$ cat src/rtl/imem_loader_if.sv
// Byte-stream source handshake plus instruction-memory write port for imem_loader.
// The master drives the byte stream and observes writes; the slave is the loader.
interface imem_loader_if #(
    parameter int ADDR_W  = 16,
    parameter int INSTR_W = 24
);
    logic               byte_valid;
    logic [7:0]         byte_data;
    logic               byte_ready;
    logic               im_wr_en;
    logic [ADDR_W-1:0]  im_wr_addr;
    logic [INSTR_W-1:0] im_wr_data;

    modport master (
        output byte_valid, byte_data,
        input  byte_ready, im_wr_en, im_wr_addr, im_wr_data
    );

    modport slave (
        input  byte_valid, byte_data,
        output byte_ready, im_wr_en, im_wr_addr, im_wr_data
    );
endinterface

$ cat src/rtl/imem_loader.sv
// Instruction-memory loader: length-prefixed byte stream -> 24-bit words at addr 0..N-1.
// Optional trailing XOR checksum byte enabled by defining LOADER_CHECKSUM_EN.
module imem_loader #(
    parameter int ADDR_W  = 16,
    parameter int INSTR_W = 24,
    parameter int DEPTH   = 256
) (
    input  logic          clk,
    input  logic          reset,
    input  logic          start,
    imem_loader_if.slave  bus,
    output logic          core_reset,
    output logic          busy,
    output logic          done,
    output logic          err
);

    typedef enum logic [2:0] {
        S_IDLE,
        S_LEN_HI,
        S_LEN_LO,
        S_PAYLOAD,
`ifdef LOADER_CHECKSUM_EN
        S_CHECK,
`endif
        S_DONE,
        S_ERR
    } state_t;

    // State entered once the payload (or an empty image) is complete.
`ifdef LOADER_CHECKSUM_EN
    localparam state_t S_FINAL = S_CHECK;
`else
    localparam state_t S_FINAL = S_DONE;
`endif

    state_t             state_q, state_d;
    logic [7:0]         len_hi_q;
    logic [15:0]        n_q;
    logic [1:0]         byte_cnt_q;
    logic [ADDR_W-1:0]  word_idx_q;
    logic [15:0]        hold_q;
    logic [15:0]        len_full;
    logic               oversize;
    logic               last_word;
    logic               accept;
    logic               restart;
`ifdef LOADER_CHECKSUM_EN
    logic [7:0]         csum_q;
`endif

    assign len_full  = {len_hi_q, bus.byte_data};
    assign oversize  = 32'(len_full) > 32'(DEPTH);
    assign last_word = (word_idx_q == ADDR_W'(n_q - 16'd1));
    assign accept    = bus.byte_valid && bus.byte_ready;
    assign restart   = start && (state_q == S_IDLE || state_q == S_DONE || state_q == S_ERR);

    always_ff @(posedge clk) begin
        if (reset) state_q <= S_IDLE;
        else       state_q <= state_d;
    end

    always_comb begin
        state_d        = state_q;
        bus.byte_ready = 1'b0;
        busy           = 1'b0;
        done           = 1'b0;
        err            = 1'b0;
        core_reset     = 1'b1;
        case (state_q)
            S_IDLE: begin
                if (start) state_d = S_LEN_HI;
            end
            S_LEN_HI: begin
                bus.byte_ready = 1'b1;
                busy           = 1'b1;
                if (bus.byte_valid) state_d = S_LEN_LO;
            end
            S_LEN_LO: begin
                bus.byte_ready = 1'b1;
                busy           = 1'b1;
                if (bus.byte_valid) begin
                    if (oversize)              state_d = S_ERR;
                    else if (len_full == '0)   state_d = S_FINAL;
                    else                       state_d = S_PAYLOAD;
                end
            end
            S_PAYLOAD: begin
                bus.byte_ready = 1'b1;
                busy           = 1'b1;
                if (bus.byte_valid && byte_cnt_q == 2'd2 && last_word) state_d = S_FINAL;
            end
`ifdef LOADER_CHECKSUM_EN
            S_CHECK: begin
                bus.byte_ready = 1'b1;
                busy           = 1'b1;
                if (bus.byte_valid) state_d = (bus.byte_data == csum_q) ? S_DONE : S_ERR;
            end
`endif
            S_DONE: begin
                done       = 1'b1;
                core_reset = 1'b0;
                if (start) state_d = S_LEN_HI;
            end
            S_ERR: begin
                err = 1'b1;
                if (start) state_d = S_LEN_HI;
            end
            default: state_d = S_IDLE;
        endcase
    end

    // Word assembly: first two bytes park in hold_q, the third completes the write.
    always_ff @(posedge clk) begin
        if (reset) begin
            len_hi_q       <= '0;
            n_q            <= '0;
            byte_cnt_q     <= '0;
            word_idx_q     <= '0;
            hold_q         <= '0;
            bus.im_wr_en   <= 1'b0;
            bus.im_wr_addr <= '0;
            bus.im_wr_data <= '0;
`ifdef LOADER_CHECKSUM_EN
            csum_q         <= '0;
`endif
        end else begin
            bus.im_wr_en <= 1'b0;
            if (restart) begin
                byte_cnt_q <= '0;
                word_idx_q <= '0;
`ifdef LOADER_CHECKSUM_EN
                csum_q     <= '0;
`endif
            end else if (accept) begin
                case (state_q)
                    S_LEN_HI: len_hi_q <= bus.byte_data;
                    S_LEN_LO: n_q      <= len_full;
                    S_PAYLOAD: begin
`ifdef LOADER_CHECKSUM_EN
                        csum_q <= csum_q ^ bus.byte_data;
`endif
                        if (byte_cnt_q == 2'd2) begin
                            byte_cnt_q     <= '0;
                            bus.im_wr_en   <= 1'b1;
                            bus.im_wr_addr <= word_idx_q;
                            bus.im_wr_data <= INSTR_W'({hold_q, bus.byte_data});
                            word_idx_q     <= word_idx_q + 1'b1;
                        end else begin
                            byte_cnt_q <= byte_cnt_q + 2'd1;
                            hold_q     <= {hold_q[7:0], bus.byte_data};
                        end
                    end
                    default: ;
                endcase
            end
        end
    end

endmodule

$ cat src/flat_wrapper.sv
// flat-port wrapper written by rule: the top's interface ports become plain ports
module imem_loader_flat 
#(
    parameter int ADDR_W  = 16,
    parameter int INSTR_W = 24,
    parameter int DEPTH   = 256
)
  (clk, reset, start, core_reset, busy, done, err, bus_byte_valid, bus_byte_data, bus_byte_ready, bus_im_wr_en, bus_im_wr_addr, bus_im_wr_data);
  imem_loader_if #(.ADDR_W(ADDR_W), .INSTR_W(INSTR_W)) bus_i ();
  input  logic clk;
  input  logic reset;
  input  logic start;
  output logic core_reset;
  output logic busy;
  output logic done;
  output logic err;
  input wire logic [$bits(bus_i.byte_valid)-1:0] bus_byte_valid;
  input wire logic [$bits(bus_i.byte_data)-1:0] bus_byte_data;
  output wire logic [$bits(bus_i.byte_ready)-1:0] bus_byte_ready;
  output wire logic [$bits(bus_i.im_wr_en)-1:0] bus_im_wr_en;
  output wire logic [$bits(bus_i.im_wr_addr)-1:0] bus_im_wr_addr;
  output wire logic [$bits(bus_i.im_wr_data)-1:0] bus_im_wr_data;
  assign bus_i.byte_valid = bus_byte_valid;
  assign bus_i.byte_data = bus_byte_data;
  assign bus_byte_ready = bus_i.byte_ready;
  assign bus_im_wr_en = bus_i.im_wr_en;
  assign bus_im_wr_addr = bus_i.im_wr_addr;
  assign bus_im_wr_data = bus_i.im_wr_data;
  imem_loader #(.ADDR_W(ADDR_W), .INSTR_W(INSTR_W), .DEPTH(DEPTH)) u_core (.clk(clk), .reset(reset), .start(start), .bus(bus_i), .core_reset(core_reset), .busy(busy), .done(done), .err(err));
endmodule
$ cat config.mk
export PLATFORM = ihp-sg13g2
export DESIGN_NAME = imem_loader_flat
export DESIGN_NICKNAME = d
export VERILOG_FILES = /design/src/rtl/imem_loader_if.sv /design/src/rtl/imem_loader.sv /design/src/flat_wrapper.sv
export SDC_FILE = /design/constraint.sdc
export NUM_CORES = 1
export LEC_CHECK = 0
export BUFFER_PORTS_ARGS = -buffer_cell sg13g2_buf_2
export CORE_ASPECT_RATIO = 0.9
export CORE_MARGIN = 18
export CORE_UTILIZATION = 28
export CTS_BUF_LIST = sg13g2_buf_4 sg13g2_buf_8 sg13g2_buf_16
export CTS_CLUSTER_DIAMETER = 50
export DETAILED_ROUTE_END_ITERATION = 8
export HOLD_SLACK_MARGIN = 0.03
export PLACE_DENSITY_LB_ADDON = 0.1
export SLEW_MARGIN = 20
export SYNTH_ARGS = -nofsm -noshare
export SYNTH_HDL_FRONTEND = slang
export SYNTH_SLANG_ARGS = --single-unit
$ cat constraint.sdc
create_clock -name clk -period 1.45 [get_ports clk]
set_input_delay 0.0725 -clock clk [delete_from_list [all_inputs] [get_ports clk]]
set_output_delay 0.0725 -clock clk [all_outputs]
set_load 0.02 [all_outputs]
==> results of run 1 <==
==> timing repair <==
item,in CTS,in global routing
hold buffers,2,0
endpoints found under the setup margin,3,9
pin swaps,2,11
resized for setup,2,13
endpoints found under the hold margin,6,0
setup buffers,2,3
==> cells in the final DEF (no fill, tap or decap) <==
cell,count
sg13g2_dfrbpq_2,4
sg13g2_a22oi_1,1
sg13g2_or3_1,4
sg13g2_nor3_2,2
sg13g2_nor2_2,2
sg13g2_nand4_1,4
sg13g2_a21o_1,3
sg13g2_dfrbpq_1,98
sg13g2_buf_8,2
sg13g2_mux2_1,3
sg13g2_nor2b_1,9
sg13g2_nand3b_1,4
sg13g2_nor2_1,29
sg13g2_buf_2,67
sg13g2_a21oi_1,89
sg13g2_dlygate4sd3_1,2
sg13g2_buf_4,3
sg13g2_nand2_1,166
sg13g2_o21ai_1,11
sg13g2_nand3_1,23
sg13g2_buf_16,16
sg13g2_and2_1,4
sg13g2_xnor2_1,16
sg13g2_a221oi_1,2
sg13g2_nor3_1,3
sg13g2_xor2_1,14
sg13g2_buf_1,64
sg13g2_or2_1,2
sg13g2_and3_1,5
sg13g2_nor4_2,9
sg13g2_or4_1,3
sg13g2_nor4_1,6
sg13g2_inv_1,24
sg13g2_and4_1,3
sg13g2_nand2b_1,9
sg13g2_tiehi,102
==> power breakdown <==
group,switching [µW],internal [µW],total (µW)
logic,226,122,348
registers,17.2,3850,3870
clock network,849,1670,2520
total,1090,5640,6740
==> cells in the mapped netlist, types with 9 or more instances <==
library cell	instances	area share, %
sg13g2_nor2_1	31	2.4
sg13g2_buf_1	41	3.2
sg13g2_nand2b_1	9	0.87
sg13g2_nand3_1	23	2.2
sg13g2_nor4_1	12	1.4
sg13g2_xnor2_1	16	2.5
sg13g2_o21ai_1	11	1.1
sg13g2_xor2_1	14	2.2
sg13g2_a21oi_1	89	8.6
sg13g2_nor2b_1	9	0.87
sg13g2_dfrbpq_1	102	53
sg13g2_inv_1	14	0.81
sg13g2_nand2_1	166	13
==> cell type report <==
cell class | instances | area (µm²)
sequential | 102 | 5004
fill | 2189 | 20990
multi-input combinational | 426 | 3955
tie | 102 | 740.3
inverter | 14 | 76.20
clock inverter | 10 | 54.43
clock buffer | 17 | 749.3
timing repair buffer | 137 | 1172
==> critical path, stage by stage (launching register included) <==
cell and delay (ns):
sg13g2_dfrbpq_2 0.19, sg13g2_nor4_2 0.17, sg13g2_nand4_1 0.18, sg13g2_buf_2 0.14
sg13g2_xnor2_1 0.10, sg13g2_or4_1 0.17, sg13g2_nor4_2 0.17, sg13g2_a21o_1 0.15
==> worst max path at each step <==
| stage | startpoint | to | slack [ns] | cells past startpoint |
|---|---|---|---|---|
| 6_report | u_core.n_q[9] | u_core.state_q[2] | 0.07 | 7 |
| 2_1_floorplan | u_core.state_q[0] | u_core.word_idx_q[15] | 0.07 | 9 |
| 3_5_place_dp | u_core.n_q[6] | u_core.state_q[1] | -0.02 | 7 |
| 3_3_place_gp | u_core.byte_cnt_q[0] | u_core.word_idx_q[15] | 0.04 | 6 |
| 5_1_grt | u_core.n_q[9] | u_core.state_q[2] | -0.05 | 7 |
| 4_1_cts | u_core.n_q[2] | u_core.state_q[2] | 0.03 | 7 |
==> metrics by stage <==
step | std cells | setup TNS [ns] | worst slack (ns) | hold slack (ns) | cell area, µm²
2_1_floorplan | 694 | 0 | 0.06966 | 0.1783 | 10110
3_3_place_gp | 774 | 0 | 0.03905 | 0.2883 | 10770
3_5_place_dp | 774 | -0.04113 | -0.01539 | 0.2914 | 10770
4_1_cts | 805 | 0 | 0.02636 | 0.08115 | 11640
5_1_grt | 808 | -0.1331 | -0.04922 | 0.1034 | 11750
6_report | 808 | 0 | 0.06905 | 0.09971 | 11750
==> sequential cells by signal, summed over array words and instances, names as in the netlist <==
| signal | count |
|---|---|
| u_core.len_hi_q | 8 |
| u_core.n_q | 16 |
| u_core.state_q | 3 |
| u_core.bus.im_wr_addr | 16 |
| u_core.bus.im_wr_data | 24 |
| u_core.word_idx_q | 16 |
| u_core.byte_cnt_q | 2 |
| u_core.bus.im_wr_en | 1 |
| u_core.hold_q | 16 |
==> metal layers <==
layer / share of wire (%) / global-route usage [%]
Metal3: 42 / 9.184
Metal4: 1.2 / 0.07135
Metal2: 57 / 14.61
Metal5: 0 / 0
==> logic make-up (layout without fill, tap and decap cells) <==
| group | count (synthesis) | count (layout) | share of synthesized area, % |
|---|---|---|---|
| compound gates | 106 | 106 | 10.51 |
| simple gates | 287 | 287 | 25.60 |
| mux | 3 | 3 | 0.5805 |
| buf+inv | 64 | 178 | 5.302 |
| flops | 102 | 102 | 53.29 |
| xor+xnor | 30 | 30 | 4.644 |
| other cells | 1 | 102 | 0.07740 |
==> load_flow_metrics.sql, run 1 <==
INSERT INTO impl_metrics (metric_group, metric, value, unit) VALUES
('cts', 'cts-root-buf', 'sg13g2_buf_8', ''),
('cts', 'clock_path_buffers', '2', ''),
('routing', 'dr_wl_metal3', '8591', 'µm'),
('routing', 'routedWlPerCell', '25.21', 'µm'),
('logic_synthesis', 'avgSynthCellArea', '15.81', 'µm²'),
('floorplanning', 'die_area', '47980', 'µm²'),
('run_status', 'violations', 'fanout limit', ''),
('final_layout', 'layout-drive-gt1-share', '13.00', '%'),
('global_routing', 'grt_start_max_net_pins', '17', ''),
('routing', 'drtAntennaViolNets', '0', ''),
('power_and_ir_drop', 'p_per_area', '573.1', 'nW/µm²'),
('global_routing', 'grt_first_pass_wirelength', '31690', 'µm'),
('global_routing', 'global_route.usage.total', '5.841', '%'),
('critical_path', 'setup.reg_to_reg.worst_slack', '0.07', 'ns'),
('logic_synthesis', 'synth_flop_type', 'sg13g2_dfrbpq_1', ''),
('floorplanning', 'die_height', '209.6', 'µm'),
('critical_path', 'reg2reg_to', 'u_core.state_q[2]', ''),
('floorplanning', 'n_tap_cell', '0', ''),
('logic_synthesis', 'synth_area', '9377', 'µm²'),
('routing', 'drt-metal2-wl', '11530', 'µm'),
('placed_design', 'routabilityCongestion', '0.4812', ''),
('final_layout', 'num_antenna_cells', '0', ''),
('critical_path', 'worst-r2r-cell-count', '7', ''),
('power_and_ir_drop', 'total_power', '6736', 'µW'),
('logic_synthesis', 'postSynthRegisterBits', '102', ''),
('critical_path', 'timing.critical_path.from_type', 'register', ''),
('worst_hold_path', 'holdCritPathClass', 'input port to register', ''),
('critical_path', 'setup.worst_path.end_class', 'register', ''),
('logic_synthesis', 'seq_area_frac_synth', '53.29', '%'),
('worst_hold_path', 'launch_instance_of_the_worst_min_delay_path', 'bus_byte_data[2]', ''),
('power_and_ir_drop', 'max-vdd-ir-drop', '14.04', 'mV'),
('floorplanning', 'num_io_pins', '58', ''),
('routing', 'routed_wl', '20370', 'µm'),
('final_layout', 'area_delta_synth_final', '25.33', '%'),
('run_status', 'status', 'complete, but fails checks', ''),
('sta', 'period_needed', '1.381', 'ns'),
('cts', 'tritoncts.num_buffers', '17', ''),
('placed_design', 'place.port_buffers', '57', ''),
('cts', 'cts.sinks', '102', ''),
('sta', 'worst_clock_skew', '0.002821', 'ns'),
('routing', 'detailroute.wirelength.metal4', '247', 'µm'),
('sta', 'fmax', '0.7241', 'GHz'),
('floorplanning', 'die-width', '228.9', 'µm'),
('critical_path', 'cp.arrival', '1.56', 'ns'),
('routing', 'detail_route.first_pass.iterations', '4', ''),
('floorplanning', 'core.rowCount', '45', ''),
('worst_hold_path', 'worst_hold_end', 'u_core.n_q[2]', ''),
('power_and_ir_drop', 'power.leakage', '1.344', 'µW'),
('cts', 'insertion_delay', '0.30', 'ns'),
('final_layout', 'finish.net_count', '812', ''),
('cts', 'total_number_of_h_tree_levels', '4', ''),
('global_routing', 'gr-total-overflow', '0', ''),
('final_layout', 'final_core_utilization', '35.89', '%'),
('sta', 'worst-slew-pin-transition', '0.3249', 'ns'),
('logic_synthesis', 'synth.yosys.warnings', '1', ''),
('critical_path', 'timing.setup.critical_path_class', 'register to register', ''),
('logic_synthesis', 'synth_cells', '593', ''),
('critical_path', 'critical_path_fanouts_max', '3', ''),
('routing', 'dr.first_iter.drc_count', '229', ''),
('cts', 'tritoncts', 'done', ''),
('logic_synthesis', 'synth.lib_cells_used.distinct', '32', ''),
('sta', 'report.final.hold_viol_count', '0', ''),
('sta', 'grt_setup_unrepaired', 'yes', ''),
('placed_design', 'place.detailed.hpwl', '16140', 'µm'),
('critical_path', 'worstPathRequired', '1.63', 'ns'),
('sta', 'timing.final.setup_violations', '0', ''),
('routing', 'via_density_per_instance', '5.349', ''),
('routing', 'vias', '4322', ''),
('sta', 'timing.final.max_slew_violations', '0', ''),
('sta', 'drv_fanout', '1', ''),
('sta', 'relSlewSlack', '87.04', '%'),
('worst_hold_path', 'worstHoldPathCells', '4', ''),
('global_routing', 'grt_antenna_before_repair', '0', ''),
('floorplanning', 'initial_utilization', '28.64', '%'),
('global_routing', 'first_global_vias', '4647', ''),
('job', 'cap_violations', '0', ''),
('routing', 'drc', '0', ''),
('critical_path', 'worst_flop_to_flop_path_startpoint', 'u_core.n_q[9]', ''),
('floorplanning', 'core', '32740', 'µm²'),
('cts', 'path_clk_slew', '0.03', 'ns'),
('sta', 'finalCritPeriodShare', '95.24', '%');
(Power assumes the default switching activity.)
==> inputs of run 2 (changes only) <==
--- a/config.mk
+++ b/config.mk
@@ -5,6 +5,7 @@
 export SDC_FILE = /design/constraint.sdc
 export NUM_CORES = 1
 export LEC_CHECK = 0
+export ABC_AREA = 1
 export BUFFER_PORTS_ARGS = -buffer_cell sg13g2_buf_2
 export CORE_ASPECT_RATIO = 0.9
 export CORE_MARGIN = 18
==> load_flow_metrics.sql, run 2 <==
INSERT INTO impl_metrics (metric_group, metric, value, unit) VALUES
('run_status', 'status', 'complete, but fails checks', ''),
('run_status', 'violations', 'fanout limit, setup timing', ''),
('sta', 'finalCritPeriodShare', '121.8', '%'),
('logic_synthesis', 'synthXorXnorAreaFrac', '2.305', '%'),
('logic_synthesis', 'synth-compound-area-share', '18.24', '%'),
('logic_synthesis', 'combinational_family_with_the_most_area_after_synthesis', 'compound AO/OA/AOI/OAI gates', ''),
('floorplanning', 'core.rowCount', '44', ''),
('sta', 'timing.final.setup_violations', '3', ''),
('floorplanning', 'num_io_pins', '58', ''),
('job', 'cap_violations', '0', ''),
('final_layout', 'finish.net_count', '847', ''),
('final_layout', 'layout_common_cells', 'sg13g2_tiehi (102), sg13g2_dfrbpq_1 (100), sg13g2_buf_1 (98), sg13g2_inv_1 (96), sg13g2_a21oi_1 (90)', ''),
('critical_path', 'timing.setup.critical_path_class', 'register to register', ''),
('routing', 'vias', '4306', ''),
('placed_design', 'routabilityCongestion', '0.4845', ''),
('critical_path', 'worstPathRequired', '1.63', 'ns'),
('power_and_ir_drop', 'total_power', '8366', 'µW'),
('placed_design', 'post_place_setup_slack', '-0.3178', 'ns'),
('cts', 'cts.sinks', '102', ''),
('cts', 'clock_path_buffers', '2', ''),
('cts', 'cts-root-buf', 'sg13g2_buf_8', ''),
('power_and_ir_drop', 'max-vdd-ir-drop', '13.65', 'mV'),
('cts', 'tritoncts.num_buffers', '17', ''),
('logic_synthesis', 'synthMuxAreaShare', '0', '%'),
('placed_design', 'place.detailed.hpwl', '13930', 'µm'),
('logic_synthesis', 'seq_area_frac_synth', '56.69', '%'),
('routing', 'drtAntennaViolNets', '0', ''),
('sta', 'final.setup.worst_slack', '-0.3155', 'ns'),
('floorplanning', 'die_area', '45570', 'µm²'),
('sta', 'fmax', '0.5664', 'GHz'),
('final_layout', 'area_delta_synth_final', '34.25', '%'),
('final_layout', 'max_ffs_per_register', '24', ''),
('sta', 'grt_setup_unrepaired', 'yes', ''),
('critical_path', 'timing.critical_path.from_type', 'register', ''),
('final_layout', 'mostFrequentLayoutCell', 'sg13g2_tiehi', ''),
('floorplanning', 'die_height', '204.3', 'µm'),
('routing', 'via_density_per_instance', '5.078', ''),
('logic_synthesis', 'synth.yosys.warnings', '1', ''),
('logic_synthesis', 'synth.cells.most_frequent', 'sg13g2_dfrbpq_1 (102), sg13g2_a21oi_1 (92), sg13g2_o21ai_1 (84)', ''),
('cts', 'tritoncts', 'done', ''),
('routing', 'drc', '0', ''),
('logic_synthesis', 'synth_top_area_cell', 'sg13g2_dfrbpq_1', ''),
('floorplanning', 'n_tap_cell', '0', ''),
('cts', 'total_number_of_h_tree_levels', '4', ''),
('critical_path', 'startpoint', 'u_core.n_q[0]', ''),
('final_layout', 'regMostFlops', 'u_core.bus.im_wr_data', ''),
('routing', 'dr.first_iter.drc_count', '104', ''),
('routing', 'routed_wl', '17720', 'µm'),
('logic_synthesis', 'postSynthRegisterBits', '102', ''),
('worst_hold_path', 'launch_instance_of_the_worst_min_delay_path', 'bus_byte_valid', ''),
('global_routing', 'global_route.usage.total', '5.422', '%'),
('floorplanning', 'core', '31060', 'µm²'),
('logic_synthesis', 'synth_area', '8814', 'µm²'),
('routing', 'routedWlPerCell', '20.89', 'µm'),
('power_and_ir_drop', 'p_per_area', '707.0', 'nW/µm²'),
('logic_synthesis', 'synth_top_area_share', '56.69', '%'),
('sta', 'timing.final.max_slew_violations', '0', ''),
('placed_design', 'place.port_buffers', '57', ''),
('cts', 'path_clk_slew', '0.03', 'ns'),
('global_routing', 'grt_start_max_net_pins', '17', ''),
('global_routing', 'first_global_vias', '4604', ''),
('worst_hold_path', 'holdCritPathClass', 'input port to register', ''),
('routing', 'detail_route.first_pass.iterations', '4', ''),
('logic_synthesis', 'ys_top_cells_by_area', 'sg13g2_dfrbpq_1 (57%), sg13g2_a21oi_1 (9.5%), sg13g2_o21ai_1 (8.6%)', ''),
('sta', 'report.final.hold_viol_count', '0', ''),
('global_routing', 'grt_antenna_before_repair', '0', ''),
('sta', 'period_needed', '1.766', 'ns'),
('sta', 'relSlewSlack', '89.35', '%'),
('sta', 'worst_clock_skew', '0.01335', 'ns'),
('logic_synthesis', 'synth_cells', '561', ''),
('floorplanning', 'initial_utilization', '28.38', '%'),
('critical_path', 'cp.arrival', '1.95', 'ns'),
('final_layout', 'layout-drive-gt1-share', '14.39', '%'),
('global_routing', 'gr-total-overflow', '0', ''),
('logic_synthesis', 'synth.lib_cells_used.distinct', '24', ''),
('final_layout', 'num_antenna_cells', '0', ''),
('final_layout', 'num-fill-cells', '2042', ''),
('power_and_ir_drop', 'power.leakage', '1.246', 'µW'),
('logic_synthesis', 'synth_flop_type', 'sg13g2_dfrbpq_1', ''),
('critical_path', 'worst_flop_to_flop_path_startpoint', 'u_core.n_q[0]', ''),
('critical_path', 'critical_path_fanouts_max', '3', ''),
('logic_synthesis', 'synth_simple_gate_area_share', '15.11', '%'),
('floorplanning', 'die-width', '223.0', 'µm'),
('cts', 'insertion_delay', '0.31', 'ns'),
('logic_synthesis', 'avgSynthCellArea', '15.71', 'µm²'),
('global_routing', 'grt_first_pass_wirelength', '28460', 'µm'),
('sta', 'drv_fanout', '1', ''),
('critical_path', 'setup.worst_path.end_class', 'register', ''),
('logic_synthesis', 'post-synth-top-count-cell', 'sg13g2_dfrbpq_1', ''),
('sta', 'worst-slew-pin-transition', '0.2671', 'ns');
run 2: cell types whose count changed after synthesis, sizes merged, moves of 4 or more:
cell / previous run / this run
o21ai: 11 / 84
nand2: 166 / 55
buf: 50 / 27
inv: 14 / 83
nor4: 15 / 2
or3: 4 / 0
xor2: 14 / 1
nand3b: 4 / 0
nor3: 5 / 29
nand2b: 9 / 0
and3: 5 / 0
run 2: logic make-up (layout without fill, tap and decap cells):
| kind of cell | count (synthesis) | count (layout) |
|---|---|---|
| flip-flops | 102 | 102 |
| buffers and inverters | 110 | 296 |
| other | 1 | 102 |
| XOR/XNOR | 14 | 14 |
| AO/OA/AOI/OAI | 177 | 177 |
| AND/OR/NAND/NOR | 157 | 157 |
run 2: layout make-up:
class                      count  area [µm²]  area share (%)
clock inverter                15       81.65          0.6900
multi-input combinational    348        3211           27.14
inverter                      83       455.4           3.849
tie                          102       740.3           6.256
sequential                   102        5000           42.26
timing repair buffer         181        1595           13.48
clock buffer                  17       749.3           6.332
run 2: path summary, 6_finish.rpt:
kind	end	slack, ns	cells after the start
setup / recovery	u_core.state_q[2]	-0.32	18
hold / removal	u_core.n_q[7]	0.17	4
setup reg to reg	u_core.state_q[2]	-0.32	18
hold reg to reg	u_core.bus.im_wr_addr[1]	0.28	2
run 2: critical path, cell delays in order (launching register included):
cell	delay (ns)
sg13g2_dfrbpq_2	0.19
sg13g2_nor2_2	0.06
sg13g2_nand4_1	0.14
sg13g2_nor3_2	0.12
sg13g2_nand3_1	0.15
sg13g2_nor2_2	0.08
sg13g2_buf_1	0.08
sg13g2_nand2_1	0.06
sg13g2_nand2_1	0.05
sg13g2_nand3_1	0.07
sg13g2_nand2_1	0.05
sg13g2_nand3_1	0.09
sg13g2_nor2b_2	0.06
sg13g2_nand3_1	0.16
sg13g2_nand2_2	0.07
sg13g2_nand2_2	0.07
sg13g2_nand2_2	0.04
sg13g2_nand2_2	0.05
sg13g2_nor2b_2	0.04
run 2: through the flow:
step,setup TNS [ns],hold slack (ns),instances,instance area [µm²],util (%)
floorplan,-0.6469,0.1284,662,9549,-
global placement,-3.132,0.2374,802,10710,34.48
detailed placement,-3.031,0.2413,802,10710,34.48
CTS,-0.9547,0.1284,846,11740,37.80
global route,-1.924,0.1475,848,11830,38.10
finish,-0.8779,0.1653,848,11830,38.10
run 2: repair_timing:
item                                    CTS  global route
setup buffers                             3             2
gates resized for setup                   6            22
cloned                                    0             0
endpoints found under the setup margin   40            34
hold buffers                              9             0
endpoints found under the hold margin    21             0
pin swaps                                 0             4
run 2: per-layer routing:
metal	vias to the layer above	wire (µm)	GRT usage, %
Metal1	2403	-	-
Metal2	1860	9946	13.07
Metal3	43	7600	8.983
Metal4	0	169	0
Metal5	-	0	0
run 2: power breakdown:
| part | switching, µW | internal [µW] | total (µW) |
|---|---|---|---|
| clock network | 886 | 1680 | 2570 |
| logic | 924 | 703 | 1630 |
| registers | 68.5 | 4100 | 4170 |
| total | 1880 | 6490 | 8370 |
